### src/rtl/my_pkg.sv
// Shared constants and state encoding for the memory initiator.
package my_pkg;

    localparam int DATA_WIDTH       = 32;
    localparam int MAX_READ_LATENCY = 4;
    localparam int LAT_CNT_W        = $clog2(MAX_READ_LATENCY);

    typedef enum logic [1:0] {
        IDLE,
        ISSUE,
        WAIT,
        RESP
    } mem_init_state_e;

endpackage

### src/rtl/memory_initiator.sv
// Single-transaction bus initiator driving the memory unit's pins.
// Optional feature: define WRITE_ACK_EN to make writes return a response echoing the written data.
module memory_initiator #(
    parameter int DATA_WIDTH   = my_pkg::DATA_WIDTH,
    parameter int READ_LATENCY = 1
) (
    input  logic                  clk,
    input  logic                  rst_n,
    input  logic                  req_valid_i,
    output logic                  req_ready_o,
    input  logic                  req_write_i,
    input  logic [DATA_WIDTH-1:0] req_addr_i,
    input  logic [DATA_WIDTH-1:0] req_wdata_i,
    output logic                  rsp_valid_o,
    input  logic                  rsp_ready_i,
    output logic [DATA_WIDTH-1:0] rsp_rdata_o,
    output logic                  mem_we_o,
    output logic [DATA_WIDTH-1:0] mem_wd_o,
    output logic [DATA_WIDTH-1:0] mem_addr_o,
    input  logic [DATA_WIDTH-1:0] mem_rd_i
);

    import my_pkg::*;

    localparam int LAT_LOAD_INT = (READ_LATENCY > 1) ? READ_LATENCY - 2 : 0;
    localparam logic [LAT_CNT_W-1:0] LAT_LOAD = LAT_CNT_W'(LAT_LOAD_INT);

    mem_init_state_e       state_q, state_d;
    logic                  write_q, write_d;
    logic [LAT_CNT_W-1:0]  latCnt_q, latCnt_d;
    logic                  memWe_q, memWe_d;
    logic [DATA_WIDTH-1:0] memWd_q, memWd_d;
    logic [DATA_WIDTH-1:0] memAddr_q, memAddr_d;
    logic                  rspValid_q, rspValid_d;
    logic [DATA_WIDTH-1:0] rspRdata_q, rspRdata_d;

    // The memory address/data registers double as the request latch, so the
    // pins carry the request from the cycle after acceptance onward.
    always_comb begin
        state_d    = state_q;
        write_d    = write_q;
        latCnt_d   = latCnt_q;
        memWe_d    = 1'b0;
        memWd_d    = memWd_q;
        memAddr_d  = memAddr_q;
        rspValid_d = rspValid_q;
        rspRdata_d = rspRdata_q;

        case (state_q)
            IDLE: begin
                if (req_valid_i) begin
                    write_d   = req_write_i;
                    memAddr_d = req_addr_i;
                    if (req_write_i) begin
                        memWe_d = 1'b1;
                        memWd_d = req_wdata_i;
                    end
                    state_d = ISSUE;
                end
            end
            ISSUE: begin
                if (write_q) begin
`ifdef WRITE_ACK_EN
                    rspValid_d = 1'b1;
                    rspRdata_d = memWd_q;
                    state_d    = RESP;
`else
                    state_d    = IDLE;
`endif
                end else if (READ_LATENCY == 1) begin
                    rspValid_d = 1'b1;
                    rspRdata_d = mem_rd_i;
                    state_d    = RESP;
                end else begin
                    latCnt_d = LAT_LOAD;
                    state_d  = WAIT;
                end
            end
            WAIT: begin
                if (latCnt_q == '0) begin
                    rspValid_d = 1'b1;
                    rspRdata_d = mem_rd_i;
                    state_d    = RESP;
                end else begin
                    latCnt_d = latCnt_q - 1'b1;
                end
            end
            RESP: begin
                if (rsp_ready_i) begin
                    rspValid_d = 1'b0;
                    state_d    = IDLE;
                end
            end
            default: state_d = IDLE;
        endcase
    end

    always_ff @(posedge clk or negedge rst_n) begin
        if (!rst_n) begin
            state_q    <= IDLE;
            write_q    <= 1'b0;
            latCnt_q   <= '0;
            memWe_q    <= 1'b0;
            memWd_q    <= '0;
            memAddr_q  <= '0;
            rspValid_q <= 1'b0;
            rspRdata_q <= '0;
        end else begin
            state_q    <= state_d;
            write_q    <= write_d;
            latCnt_q   <= latCnt_d;
            memWe_q    <= memWe_d;
            memWd_q    <= memWd_d;
            memAddr_q  <= memAddr_d;
            rspValid_q <= rspValid_d;
            rspRdata_q <= rspRdata_d;
        end
    end

    // Ready is gated by reset so nothing can be accepted while held in reset.
    assign req_ready_o = rst_n && (state_q == IDLE);
    assign rsp_valid_o = rspValid_q;
    assign rsp_rdata_o = rspRdata_q;
    assign mem_we_o    = memWe_q;
    assign mem_wd_o    = memWd_q;
    assign mem_addr_o  = memAddr_q;

endmodule

### config.mk
export PLATFORM = ihp-sg13g2
export DESIGN_NAME = memory_initiator
export DESIGN_NICKNAME = d
export VERILOG_FILES = /design/src/rtl/my_pkg.sv /design/src/rtl/memory_initiator.sv
export SDC_FILE = /design/constraint.sdc
export NUM_CORES = 1
export LEC_CHECK = 0
export BUFFER_PORTS_ARGS = -buffer_cell sg13g2_buf_2
export CAP_MARGIN = 10
export CORE_UTILIZATION = 45
export CTS_BUF_LIST = sg13g2_buf_8 sg13g2_buf_16
export DETAILED_ROUTE_END_ITERATION = 6
export MAX_ROUTING_LAYER = Metal4
export PLACE_DENSITY = 0.77
export SYNTH_ARGS = -nofsm -noshare
export SYNTH_HDL_FRONTEND = slang
export SYNTH_SLANG_ARGS = --single-unit
### constraint.sdc
create_clock -name clk -period 1.1 [get_ports clk]
set_input_delay 0.165 -clock clk [delete_from_list [all_inputs] [get_ports clk]]
set_output_delay 0.165 -clock clk [all_outputs]
set_load 0.03 [all_outputs]
; ---- Word level (Yosys, flattened, before mapping)
; Index checks and enable logic that the tools add are counted.
[totals]
word_cells = 43
out_inout_bits = 99
regBits = 103
[op_classes]
reduce_logical = 11
n_addsub = 1
n_mux = 15
n_bitwise = 1
n_eq_ne = 7
[ops]
columns = operator, n
row1 = two-way mux 32 bit, 2
row2 = one-hot mux 32 bit (2 select lines), 1
row3 = AND reduction 3 bit, 3
row4 = two-way mux 2 bit, 4
row5 = != test 2 bit (second input constant), 4
row6 = one-hot mux 2 bit (4 select lines), 1
row7 = two-way mux 1 bit, 6
row8 = equality test 2 bit (second input constant), 2
row9 = logical NOT 2 bit, 2
row10 = AND reduction 2 bit, 2
row11 = AND reduction 4 bit, 1
row12 = one-hot mux 1 bit (3 select lines), 1
row13 = nonzero test 3 bit, 1
row14 = equality test 2 x 1 -> 1 bit (second input constant), 1
row15 = nonzero test 2 bit, 1
row16 = subtractor 2 x 1 -> 2 bit (second input constant), 1
row17 = logical AND 1 bit, 1
row18 = inverter 1 bit, 1

; ---- Logic depth before layout (Yosys ltp)
; Gate-level depths: netlist of run 1.
[logic_depth]
ltp_word = 3
ltp_mapped = 6

; ---- Worst setup path before layout of run 1
; Ideal clock, no wire load.
[synth_path]
path_kind = register -> register
startpoint = register state_q[0]
endpoint = register rspRdata_q[10] (netlist: rsp_rdata_o[10])
n_path_buf = 2
arrival_ns = 0.838
synth_period_minus_slack_ns = 0.961
required_ns = 0.978
slack_ns = 0.139
path_stages_with_launch = 6
setup_time_ns = 0.122
cell_sequence = dfrbpq_1 nand2b_1 o21ai_1 buf_8 buf_16 mux2_1
[synth_between]
elab_chain_cells = 3
elab_cells_between_ends = 7
classes_between = eq/ne (4) / mux (1) / reduce/logical (2)
[synth_rtl]
columns = item, line
row1 = "start, declared", memory_initiator.sv:28  ; mem_init_state_e state_q, state_d;
row2 = "start signal, assigned", memory_initiator.sv:109  ; state_q <= state_d;
row3 = equality test 2 x 1 -> 1 bit or equality test 2 bit (tied branches), memory_initiator.sv:49  ; case (state_q)
row4 = != test 2 bit (no source line) or nonzero test 2 bit (tied branches), n/a
row5 = AND reduction 3 bit (no source line), n/a
row6 = "end signal, assigned", memory_initiator.sv:116  ; rspRdata_q <= rspRdata_d;
row7 = "end, declared", memory_initiator.sv:35  ; logic [DATA_WIDTH-1:0] rspRdata_q, rspRdata_d;
; Parallel ways exist; a longest one is shown, timed or not.
; A chain may end at the register's enable or synchronous reset.

; ---- Worst setup path in the final report of run 1
[layout_path]
startpoint = register latCnt_q[0]
endpoint = register rspRdata_q[6] (netlist: rsp_rdata_o[6])
[layout_between]
elab_chain_cells = 3
[layout_rtl]
columns = item, line
row1 = "start, declared", memory_initiator.sv:30  ; logic [LAT_CNT_W-1:0] latCnt_q, latCnt_d;
row2 = "start signal, assigned", memory_initiator.sv:111  ; latCnt_q <= latCnt_d;
row3 = logical NOT 2 bit, memory_initiator.sv:80  ; if (latCnt_q == '0) begin
row4 = != test 2 bit (no source line), n/a
row5 = AND reduction 3 bit (no source line), n/a
; No other way between the ends.

==> summary.md, run 1 <==
| Metric | Value |
|---|---|
| Fin. max-slew vios | 0 |
| Chip Width | 162.9 µm |
| Top FF cell, synth | dfrbpq_1 |
| Cells after Synth | 241 |
| FF-to-FF Start | latCnt_q[0] |
| Startpoint class of the critical path | register |
| Int Pwr | 12.27 mW |
| Vias in the first global route | 3018 |
| Worst-path clk slew | 30 ps |
| Grt total ovfl | 0 |
| Largest family of logic cells by synthesized area | multiplexers |
| First-pass GRT wire length | 21890 µm |
| Area of the multi-input gates | 1974 µm² |
| Vias per cell | 5.406 |
| Multiplexer area fraction after synthesis | 0.2368 |
| DP Area | 9194 µm² |
| Syn avg cell area | 30.52 µm² |
| H-tree depth | 4 |
| Final period utilization | 0.9332 |
| Power density of the placed cells | 1678 nW/µm² |
| Post-route ant nets | 0 |
| # nets final | 584 |
| Fillers | 729 |
| Max Buffers Root-to-Sink | 2 |
| CTS root buf | buf_8 |
| Sequential power share | 0.487 |
| P_sw | 4.517 mW |
| Clock Power Share | 0.195 |
| Vias | 2649 |
| Netlist cell types | 17 |
| Largest net degree at the start of global routing | 17 |
| Max_slew headroom | 0.9100 |
| Antenna violations before repair | 0 |
| TritonCTS buffer count | 17 |
| Post-synth top area share | 0.6860 |
| DP HPWL | 12260 µm |
| FF+latch count, synth | 103 |
| TritonRoute pass-1 iters | 4 |
| Layout Utilization | 0.6308 |
| Worst Min Path Start | mem_rd_i[30] |
| Post-synthesis xor/xnor area fraction | 0 |
| CP max FO | 8 |
| ANT cells | 0 |
| CTS sink count | 103 |
| Commonest cells in the netlist | dfrbpq_1, mux2_1, o21ai_1 |
| Area contributors post-synth | dfrbpq_1, mux2_1, buf_16, buf_8, o21ai_1 |
| CP Cell Sequence | nor2_2, nand3b_1, o21ai_1, buf_8, buf_4, mux2_1 |
| Dpl cells | 464 |
| Max-fanout violation count | 1 |
| Most frequent cell after synthesis | dfrbpq_1 |
| Overall power | 16.79 mW |
| Core Area | 15870 µm² |
| Number of tapcells | 0 |
| Hold_ws | 60.21 ps |
| Slowest Stage Delay on Critical Path | 200 ps |
| GRT Overall Usage | 0.1041 |
| GPL Wtd Cong | 0.7147 |
| Hold Crit Class | input port to register |
| Final setup margin | 73.51 ps |
| Top Ports | 200 |
| Synth Warn # | 1 |
| Hold buffers post-CTS | 0 |
| Synthesized cell area | 7356 µm² |
| Crit path required time | 1270 ps |
| Setup_tns | 0 ps |
| Clock Skews | 6.646 ps |
| Share of post-route cells with drive strength above 1 | 0.4918 |
| Final hold vios | 0 |
| Drc violations | 0 |
| Critical path data arrival time | 1200 ps |
| Max-cap violations | 0 |
| Slowest-stage cell, CP | dfrbpq_1 |
| Initial Utilization | 0.4636 |
| Final std cells w/o fill | 490 |
| Leakage | 459.2 nW |
| Least-Margin Pin Slew | 225.7 ps |
| Tmin final | 1026 ps |
| Number of core rows | 33 |
| Combinational Power Share | 0.318 |
| Drt wl/cell | 30.78 µm |
| Metal2 wire length | 7942 µm |
| Failing checks | max-fanout violations |
| Compound-cell area share of the yosys netlist | 0.01529 |
| Peak supply drop | 15470 µV |
| Final setup viols | 0 |
| Critical Path Sink Type | register |
| Area share of and/or/nand/nor cells after synthesis | 0.01579 |
| Outcome | finished with violations |
| Crit path kind | register to register |
| Mapped Nets | 342 |
| Total area of sequential cells | 5046 µm² |
| Synth-to-Final Area Change | 36.06% |
| Sequential fraction of the synthesis area | 0.6860 |
| Uppermost layer routed | Metal4 |
| Critical path origin | latCnt_q[0] |
| Max Clock Freq | 974.2 MHz |
| Switching Share | 0.2690 |
| Pre-CTS setup slack | -11.80 ps |
| DRT Wirelength | 15080 µm |
| Latest clock arrival within the worst-skew pair | 290 ps |
| Metal3 WL post-DR | 7099 µm |
| RSZ-0062 raised after global routing | false |
| Input/output buffers | 199 |
| DR WL Metal4 | 40 µm |
| Synth area leader | dfrbpq_1 |
| DIE HEIGHT | 162.9 µm |
| Total die area | 26520 µm² |
| Post-route cell area | 10010 µm² |
| TritonCTS clock tree | done |
| Violation count after the first detailed-route iteration | 98 |
[sequential cells by signal, summed over array words and instances (netlist names)]
register and count:
latCnt_q 2, mem_addr_o 32, mem_wd_o 32, mem_we_o 1
rsp_rdata_o 32, rsp_valid_o 1, state_q 2, write_q 1
[final cells by class]
type,instances,share of cell area
clock buffer,17,0.07487
sequential,103,0.5042
clock inverter,9,0.004895
multi-input combinational,121,0.1972
inverter,5,0.002719
timing repair buffer,235,0.2161
[layout by cell type (no fill, tap or decap)]
cell type  count
buf_16        16
buf_2        214
dfrbpq_1     103
and2_1         1
nor2_1         1
nand2_1        3
mux2_1        96
buf_1         14
nand2b_1       3
buf_4          5
buf_8          3
o21ai_1        7
inv_1         14
a21o_1         1
nand3_1        1
nor2_2         2
nand2_2        1
nand3b_1       1
a21oi_1        4
[routing by layer]
| metal | vias up | track usage |
|---|---|---|
| Metal5 | - | - |
| Metal4 | 0 | 0 |
| Metal3 | 11 | 0.1297 |
| Metal2 | 1218 | 0.1749 |
| Metal1 | 1420 | - |
[power by group through the flow]
stage | Clock, mW | Combinational [mW] | Sequential [mW]
2_1_floorplan | 0 | 2.21 | 9.73
5_1_grt | 3.47 | 5.66 | 8.34
3_5_place_dp | 0 | 5.37 | 8.24
6_report | 3.28 | 5.34 | 8.17
4_1_cts | 3.34 | 5.42 | 8.21
3_3_place_gp | 0 | 5.30 | 8.21
[final timing paths]
kind | end | slack (ps) | cells after the start
max reg2reg | rsp_rdata_o[6] | 70 | 6
min reg2reg | latCnt_q[1] | 310 | 2
max in group asynchronous | mem_addr_o[29] | 560 | 3
min | rsp_rdata_o[30] | 60 | 2
max | rsp_rdata_o[6] | 70 | 6
min in group asynchronous | rsp_rdata_o[24] | 140 | 1
[logic make-up after synthesis]
kind of cell	after synthesis
and+or+nand+nor	13
muxes	96
AOI/OAI and AO/OA	12
buffers and inverters	17
DFF	103
[worst max-delay path, delay by kind of cell, from the launching register on]
kind            cells  cell delay [ps]
simple gates        2              200
buf+inv             2              250
mux                 1              170
flops               1              200
compound gates      1              100
[what timing repair did]
| item | CTS | global route |
|---|---|---|
| gates cloned | 0 | 0 |
| endpoints found under the setup margin | 15 | 35 |
| resized for setup | 2 | 2 |
| setup buffers | 0 | 0 |
(Power assumes the default switching activity.)
==> run 2: changes to the inputs <==
==> constraint.sdc (replaced) <==
create_clock -name clk -period 1.1 [get_ports clk]
set_input_delay 0.055 -clock clk [delete_from_list [all_inputs] [get_ports clk]]
set_output_delay 0.055 -clock clk [all_outputs]
set_load 0.03 [all_outputs]
==> summary.md, run 2 (synthesis gave the netlist of run 1 again) <==
| Metric | Value |
|---|---|
| CTS root buf | buf_8 |
| Latest clock arrival within the worst-skew pair | 300 ps |
| Critical path origin | state_q[0] |
| Top Ports | 200 |
| GRT Overall Usage | 0.1290 |
| P_sw | 4.729 mW |
| Core Area | 15870 µm² |
| Layout Utilization | 0.7318 |
| Antenna violations before repair | 0 |
| GR Util Metal2 | 0.2489 |
| Final setup viols | 0 |
| Critical Path Sink Type | register |
| GPL Wtd Cong | 0.7004 |
| Grt total ovfl | 0 |
| Vias in the first global route | 3409 |
| Number of tapcells | 0 |
| DP HPWL | 12540 µm |
| Metal3 global-route usage | 0.1348 |
| R2R cell count | 6 |
| Crit Reg-Reg Endpoint | mem_wd_o[30] |
| Critical path data arrival time | 1210 ps |
| Metal3 WL post-DR | 7486 µm |
| TritonRoute pass-1 iters | 4 |
| TritonCTS clock tree | done |
| Fillers | 582 |
| Leakage | 404.4 nW |
| WHS Path Cells | 3 |
| Startpoint class of the critical path | register |
| Final hold vios | 0 |
| Max-cap violations | 0 |
| Fin. max-slew vios | 0 |
| Tmin final | 1036 ps |
| Clock Power Share | 0.191 |
| Most common cell after layout, fill and taps aside | buf_2 |
| Post-route ant nets | 0 |
| # nets final | 686 |
| Final period utilization | 0.9417 |
| CP max FO | 8 |
| Failing checks | max-fanout violations |
| DR WL Metal4 | 409 µm |
| Vias | 3164 |
| Post-route cell area | 11610 µm² |
| Drt wl/cell | 30.78 µm |
| Crit path kind | register to register |
| ANT cells | 0 |
| Crit path required time | 1280 ps |
| CTS sink count | 103 |
| Sequential power share | 0.479 |
| Number of core rows | 33 |
| Int Pwr | 12.48 mW |
| DIE HEIGHT | 162.9 µm |
| Max Clock Freq | 965.3 MHz |
| DP Area | 9204 µm² |
| Hold Crit Class | input port to register |
| Dpl cells | 467 |
| Initial Utilization | 0.4636 |
| Input/output buffers | 199 |
| Synth-to-Final Area Change | 57.87% |
| Least-Margin Pin Slew | 218.7 ps |
| Metal2 wire length | 10330 µm |
| Violation count after the first detailed-route iteration | 189 |
| DRT Wirelength | 18220 µm |
| Max-fanout violation count | 1 |
| Peak supply drop | 27670 µV |
| Switching Share | 0.2748 |
| Top Usage Layer GRT | Metal2 |
| Max Buffers Root-to-Sink | 2 |
| TritonCTS buffer count | 17 |
| Total die area | 26520 µm² |
| FF-to-FF Start | state_q[0] |
| Area of the multi-input gates | 1970 µm² |
| Overall power | 17.21 mW |
| FF-to-FF setup slack | 60 ps |
| Max_slew headroom | 0.9128 |
| Combinational Power Share | 0.331 |
| Clock Skews | 11.96 ps |
| Largest net degree at the start of global routing | 17 |
| Final std cells w/o fill | 592 |
| Share of post-route cells with drive strength above 1 | 0.4037 |
| Commonest non-fill, non-tap cells in the layout | buf_2, dfrbpq_1, dlygate4sd3_1 |
| Total area of sequential cells | 5046 µm² |
| Power density of the placed cells | 1482 nW/µm² |
| Drc violations | 0 |
| Worst Min Path Start | req_valid_i |
| Outcome | finished with violations |
| Metal4 Use GR | 0.001729 |
| Hold_ws | 75.24 ps |
| Chip Width | 162.9 µm |
| H-tree depth | 4 |
| Worst-path clk slew | 30 ps |
| Hold EP | mem_addr_o[3] |
| RSZ-0062 raised after global routing | false |
| Vias per cell | 5.345 |
| First-pass GRT wire length | 26720 µm |
run 2: worst max-delay path, cell delays in order (launching register included):
cell,delay (ps)
dfrbpq_1,170
buf_1,100
nor2_2,80
nand3_1,120
buf_4,140
buf_2,150
mux2_1,170
run 2: worst max-delay path by stage:
stage / end / slack (ps) / cells past startpoint
floorplan: rsp_rdata_o[10] / 140 / 5
global placement: rsp_rdata_o[2] / -20 / 4
detailed placement: rsp_rdata_o[7] / -30 / 4
CTS: mem_wd_o[2] / 20 / 6
global route: mem_wd_o[30] / 7 / 6
finish: mem_wd_o[30] / 60 / 6
run 2: metal layers:
metal,vias up,share of wire
Metal4,0,0.022
Metal1,1628,-
Metal3,68,0.41
Metal2,1468,0.57
Metal5,-,0
run 2: power groups by stage:
| stage | Clock (mW) | Sequential [mW] | Combinational [mW] |
|---|---|---|---|
| after global routing | 3.48 | 8.41 | 6.00 |
| after floorplan | 0 | 9.73 | 2.21 |
| final | 3.28 | 8.24 | 5.69 |
| after detailed placement | 0 | 8.24 | 5.40 |
| after global placement | 0 | 8.20 | 5.33 |
| after CTS | 3.32 | 8.22 | 5.63 |
run 2: per-stage QoR:
stage | setup TNS, ps | worst slack (ps)
after floorplan | 0 | 139.2
after global placement | -189.6 | -24.85
after detailed placement | -181.7 | -29.92
after CTS | 0 | 15.49
after global routing | 0 | 7.146
final | 0 | 64.10
run 2: area by class of cell:
cell class                 count  area share
inverter                       5    0.002344
clock buffer                  17     0.06453
clock inverter                 9    0.004219
timing repair buffer         337      0.3247
multi-input combinational    121      0.1697
sequential                   103      0.4345
run 2: timing repair:
action                                  CTS  global route
hold endpoints to repair                 97             0
endpoints found under the setup margin    8            35
hold buffers                             97             0
setup buffers                             0             2
pin swaps                                 0             2
gates resized for setup                   1             2
==> run 3: changes to the inputs <==
--- a/config.mk
+++ b/config.mk
@@ -11,7 +11,7 @@
 export CTS_BUF_LIST = sg13g2_buf_8 sg13g2_buf_16
 export DETAILED_ROUTE_END_ITERATION = 6
 export MAX_ROUTING_LAYER = Metal4
-export PLACE_DENSITY = 0.77
+export PLACE_DENSITY_LB_ADDON = 0.3
 export SYNTH_ARGS = -nofsm -noshare
 export SYNTH_HDL_FRONTEND = slang
 export SYNTH_SLANG_ARGS = --single-unit
==> summary.md, run 3 (synthesis gave the netlist of run 1 again) <==
| Metric | Value |
|---|---|
| Drc violations | 0 |
| Max_slew headroom | 0.9030 |
| Clock Power Share | 0.190 |
| Overall power | 17.23 mW |
| Vias | 3132 |
| Crit path required time | 1270 ps |
| Outcome | finished with violations |
| Peak supply drop | 19030 µV |
| Latest clock arrival within the worst-skew pair | 290 ps |
| Max Buffers Root-to-Sink | 2 |
| Violation count after the first detailed-route iteration | 159 |
| H-tree depth | 4 |
| Area of the multi-input gates | 1974 µm² |
| Slowest Stage Delay on Critical Path | 200 ps |
| Antenna violations before repair | 0 |
| Max Clock Freq | 943.9 MHz |
| Crit Reg-Reg Endpoint | rsp_rdata_o[13] |
| Vias in the first global route | 3453 |
| Input/output buffers | 199 |
| Max-fanout violation count | 1 |
| Hold EP | state_q[0] |
| WHS Path Cells | 5 |
| # nets final | 690 |
| Core Area | 15870 µm² |
| Metal3 global-route usage | 0.1304 |
| Synth-to-Final Area Change | 58.66% |
| Failing checks | max-fanout violations |
| GR Util Metal2 | 0.2553 |
| Least-Margin Pin Slew | 243.3 ps |
| FF-to-FF setup slack | 40 ps |
| Post-route ant nets | 0 |
| DIE HEIGHT | 162.9 µm |
| Slowest-stage cell, CP | dfrbpq_2 |
| Power density of the placed cells | 1476 nW/µm² |
| Critical Path Sink Type | register |
| Delay-heaviest family, CP | buffers and inverters |
| GPL Wtd Cong | 0.6976 |
| Grt total ovfl | 0 |
| ANT cells | 0 |
| Final hold vios | 0 |
| TritonCTS buffer count | 17 |
| Total area of sequential cells | 5048 µm² |
| Metal2 wire length | 11150 µm |
| Final period utilization | 0.9632 |
| Hold Crit Class | input port to register |
| Combinational Power Share | 0.334 |
| Final setup viols | 0 |
| Int Pwr | 12.52 mW |
| DP HPWL | 12450 µm |
| Commonest non-fill, non-tap cells in the layout | buf_2, dfrbpq_1, dlygate4sd3_1 |
| Crit path kind | register to register |
| CP max FO | 7 |
| Worst Min Path Start | req_valid_i |
| Number of tapcells | 0 |
| TritonCTS clock tree | done |
| Worst-path clk slew | 30 ps |
| CTS root buf | buf_8 |
| First-pass GRT wire length | 26960 µm |
| CTS sink count | 103 |
| Top Ports | 200 |
| Metal4 Use GR | 0 |
| WP buf/inv | 3 |
| Setup_tns | 0 ps |
| Leakage | 395.4 nW |
| Top cell by count, worst path | buf_1 |
| Post-route cell area | 11670 µm² |
| DRT Wirelength | 18340 µm |
| Metal3 WL post-DR | 7028 µm |
| Switching Share | 0.2735 |
| Vias per cell | 5.255 |
| Largest net degree at the start of global routing | 17 |
| Sequential power share | 0.477 |
| Share of post-route cells with drive strength above 1 | 0.4027 |
| Top Usage Layer GRT | Metal2 |
| TritonRoute pass-1 iters | 5 |
| Max-cap violations | 0 |
| P_sw | 4.713 mW |
| Total die area | 26520 µm² |
| Most common cell after layout, fill and taps aside | buf_2 |
| R2R cell count | 7 |
| FF-to-FF Start | latCnt_q[0] |
| Drt wl/cell | 30.78 µm |
| Startpoint class of the critical path | register |
| DR WL Metal4 | 164 µm |
| Clock Skews | 3.202 ps |
| Fin. max-slew vios | 0 |
| GRT Overall Usage | 0.1287 |
| CP Cell Sequence | nor2_2, nand3b_1, o21ai_1, buf_4, buf_1, buf_1, mux2_1 |
| Tmin final | 1059 ps |
| Chip Width | 162.9 µm |
| Initial Utilization | 0.4636 |
| Number of core rows | 33 |
| Critical path data arrival time | 1230 ps |
| DP Area | 9195 µm² |
| Fillers | 601 |
## run 3: power groups by stage
stage	clock network (mW)	logic (mW)	registers [mW]
after floorplan	0	2.21	9.73
after CTS	3.32	5.63	8.20
after detailed placement	0	5.36	8.23
after global routing	3.45	6.07	8.37
after global placement	0	5.29	8.19
final	3.27	5.75	8.21
## run 3: what timing repair did
action | CTS | global route
setup endpoints to repair | 14 | 24
pin swaps | 0 | 0
hold buffers | 98 | 0
cloned | 0 | 0
endpoints found under the hold margin | 99 | 0
setup buffers | 0 | 6
gates resized for setup | 3 | 4
## run 3: per-layer routing
metal | vias to the layer above | share of wire
Metal2 | 1461 | 0.61
Metal1 | 1630 | -
Metal4 | 0 | 0.0089
Metal3 | 41 | 0.38
Metal5 | - | 0
## run 3: worst max-delay path by stage
stage | from | end | slack [ps] | depth (start not counted)
after global routing | latCnt_q[1] | rsp_rdata_o[19] | -40 | 7
final | latCnt_q[0] | rsp_rdata_o[13] | 40 | 7
after global placement | latCnt_q[0] | rsp_rdata_o[5] | 50 | 6
after detailed placement | latCnt_q[0] | rsp_rdata_o[27] | -20 | 6
after CTS | latCnt_q[0] | rsp_rdata_o[8] | 5 | 6
after floorplan | state_q[0] | rsp_rdata_o[10] | 140 | 5
## run 3: cell type report
type                    instances  area share
flip-flops and latches        103      0.4325
repair buffers                341      0.3276
multi-input cells             121      0.1692
clock buffers                  17     0.06421
clock inverters                 9    0.004198
inverters                       5    0.002332
## run 3: worst reg2reg max path, stage by stage, from the launching register on
cell and delay [ps]:
dfrbpq_2 200, nor2_2 70, nand3b_1 110, o21ai_1 80, buf_4 160, buf_1 90
buf_1 80, mux2_1 160
## run 3: stage by stage
| stage | setup WS [ps] | std cells | util | hold WS (ps) |
|---|---|---|---|---|
| global placement | 54.10 | 466 | 0.5795 | 243.5 |
| finish | 40.52 | 596 | 0.7355 | 54.85 |
| global route | -40.19 | 596 | 0.7355 | 41.14 |
| floorplan | 139.2 | 241 | - | 152.0 |
| CTS | 4.903 | 590 | 0.7315 | 39.73 |
| detailed placement | -15.36 | 466 | 0.5795 | 244.9 |
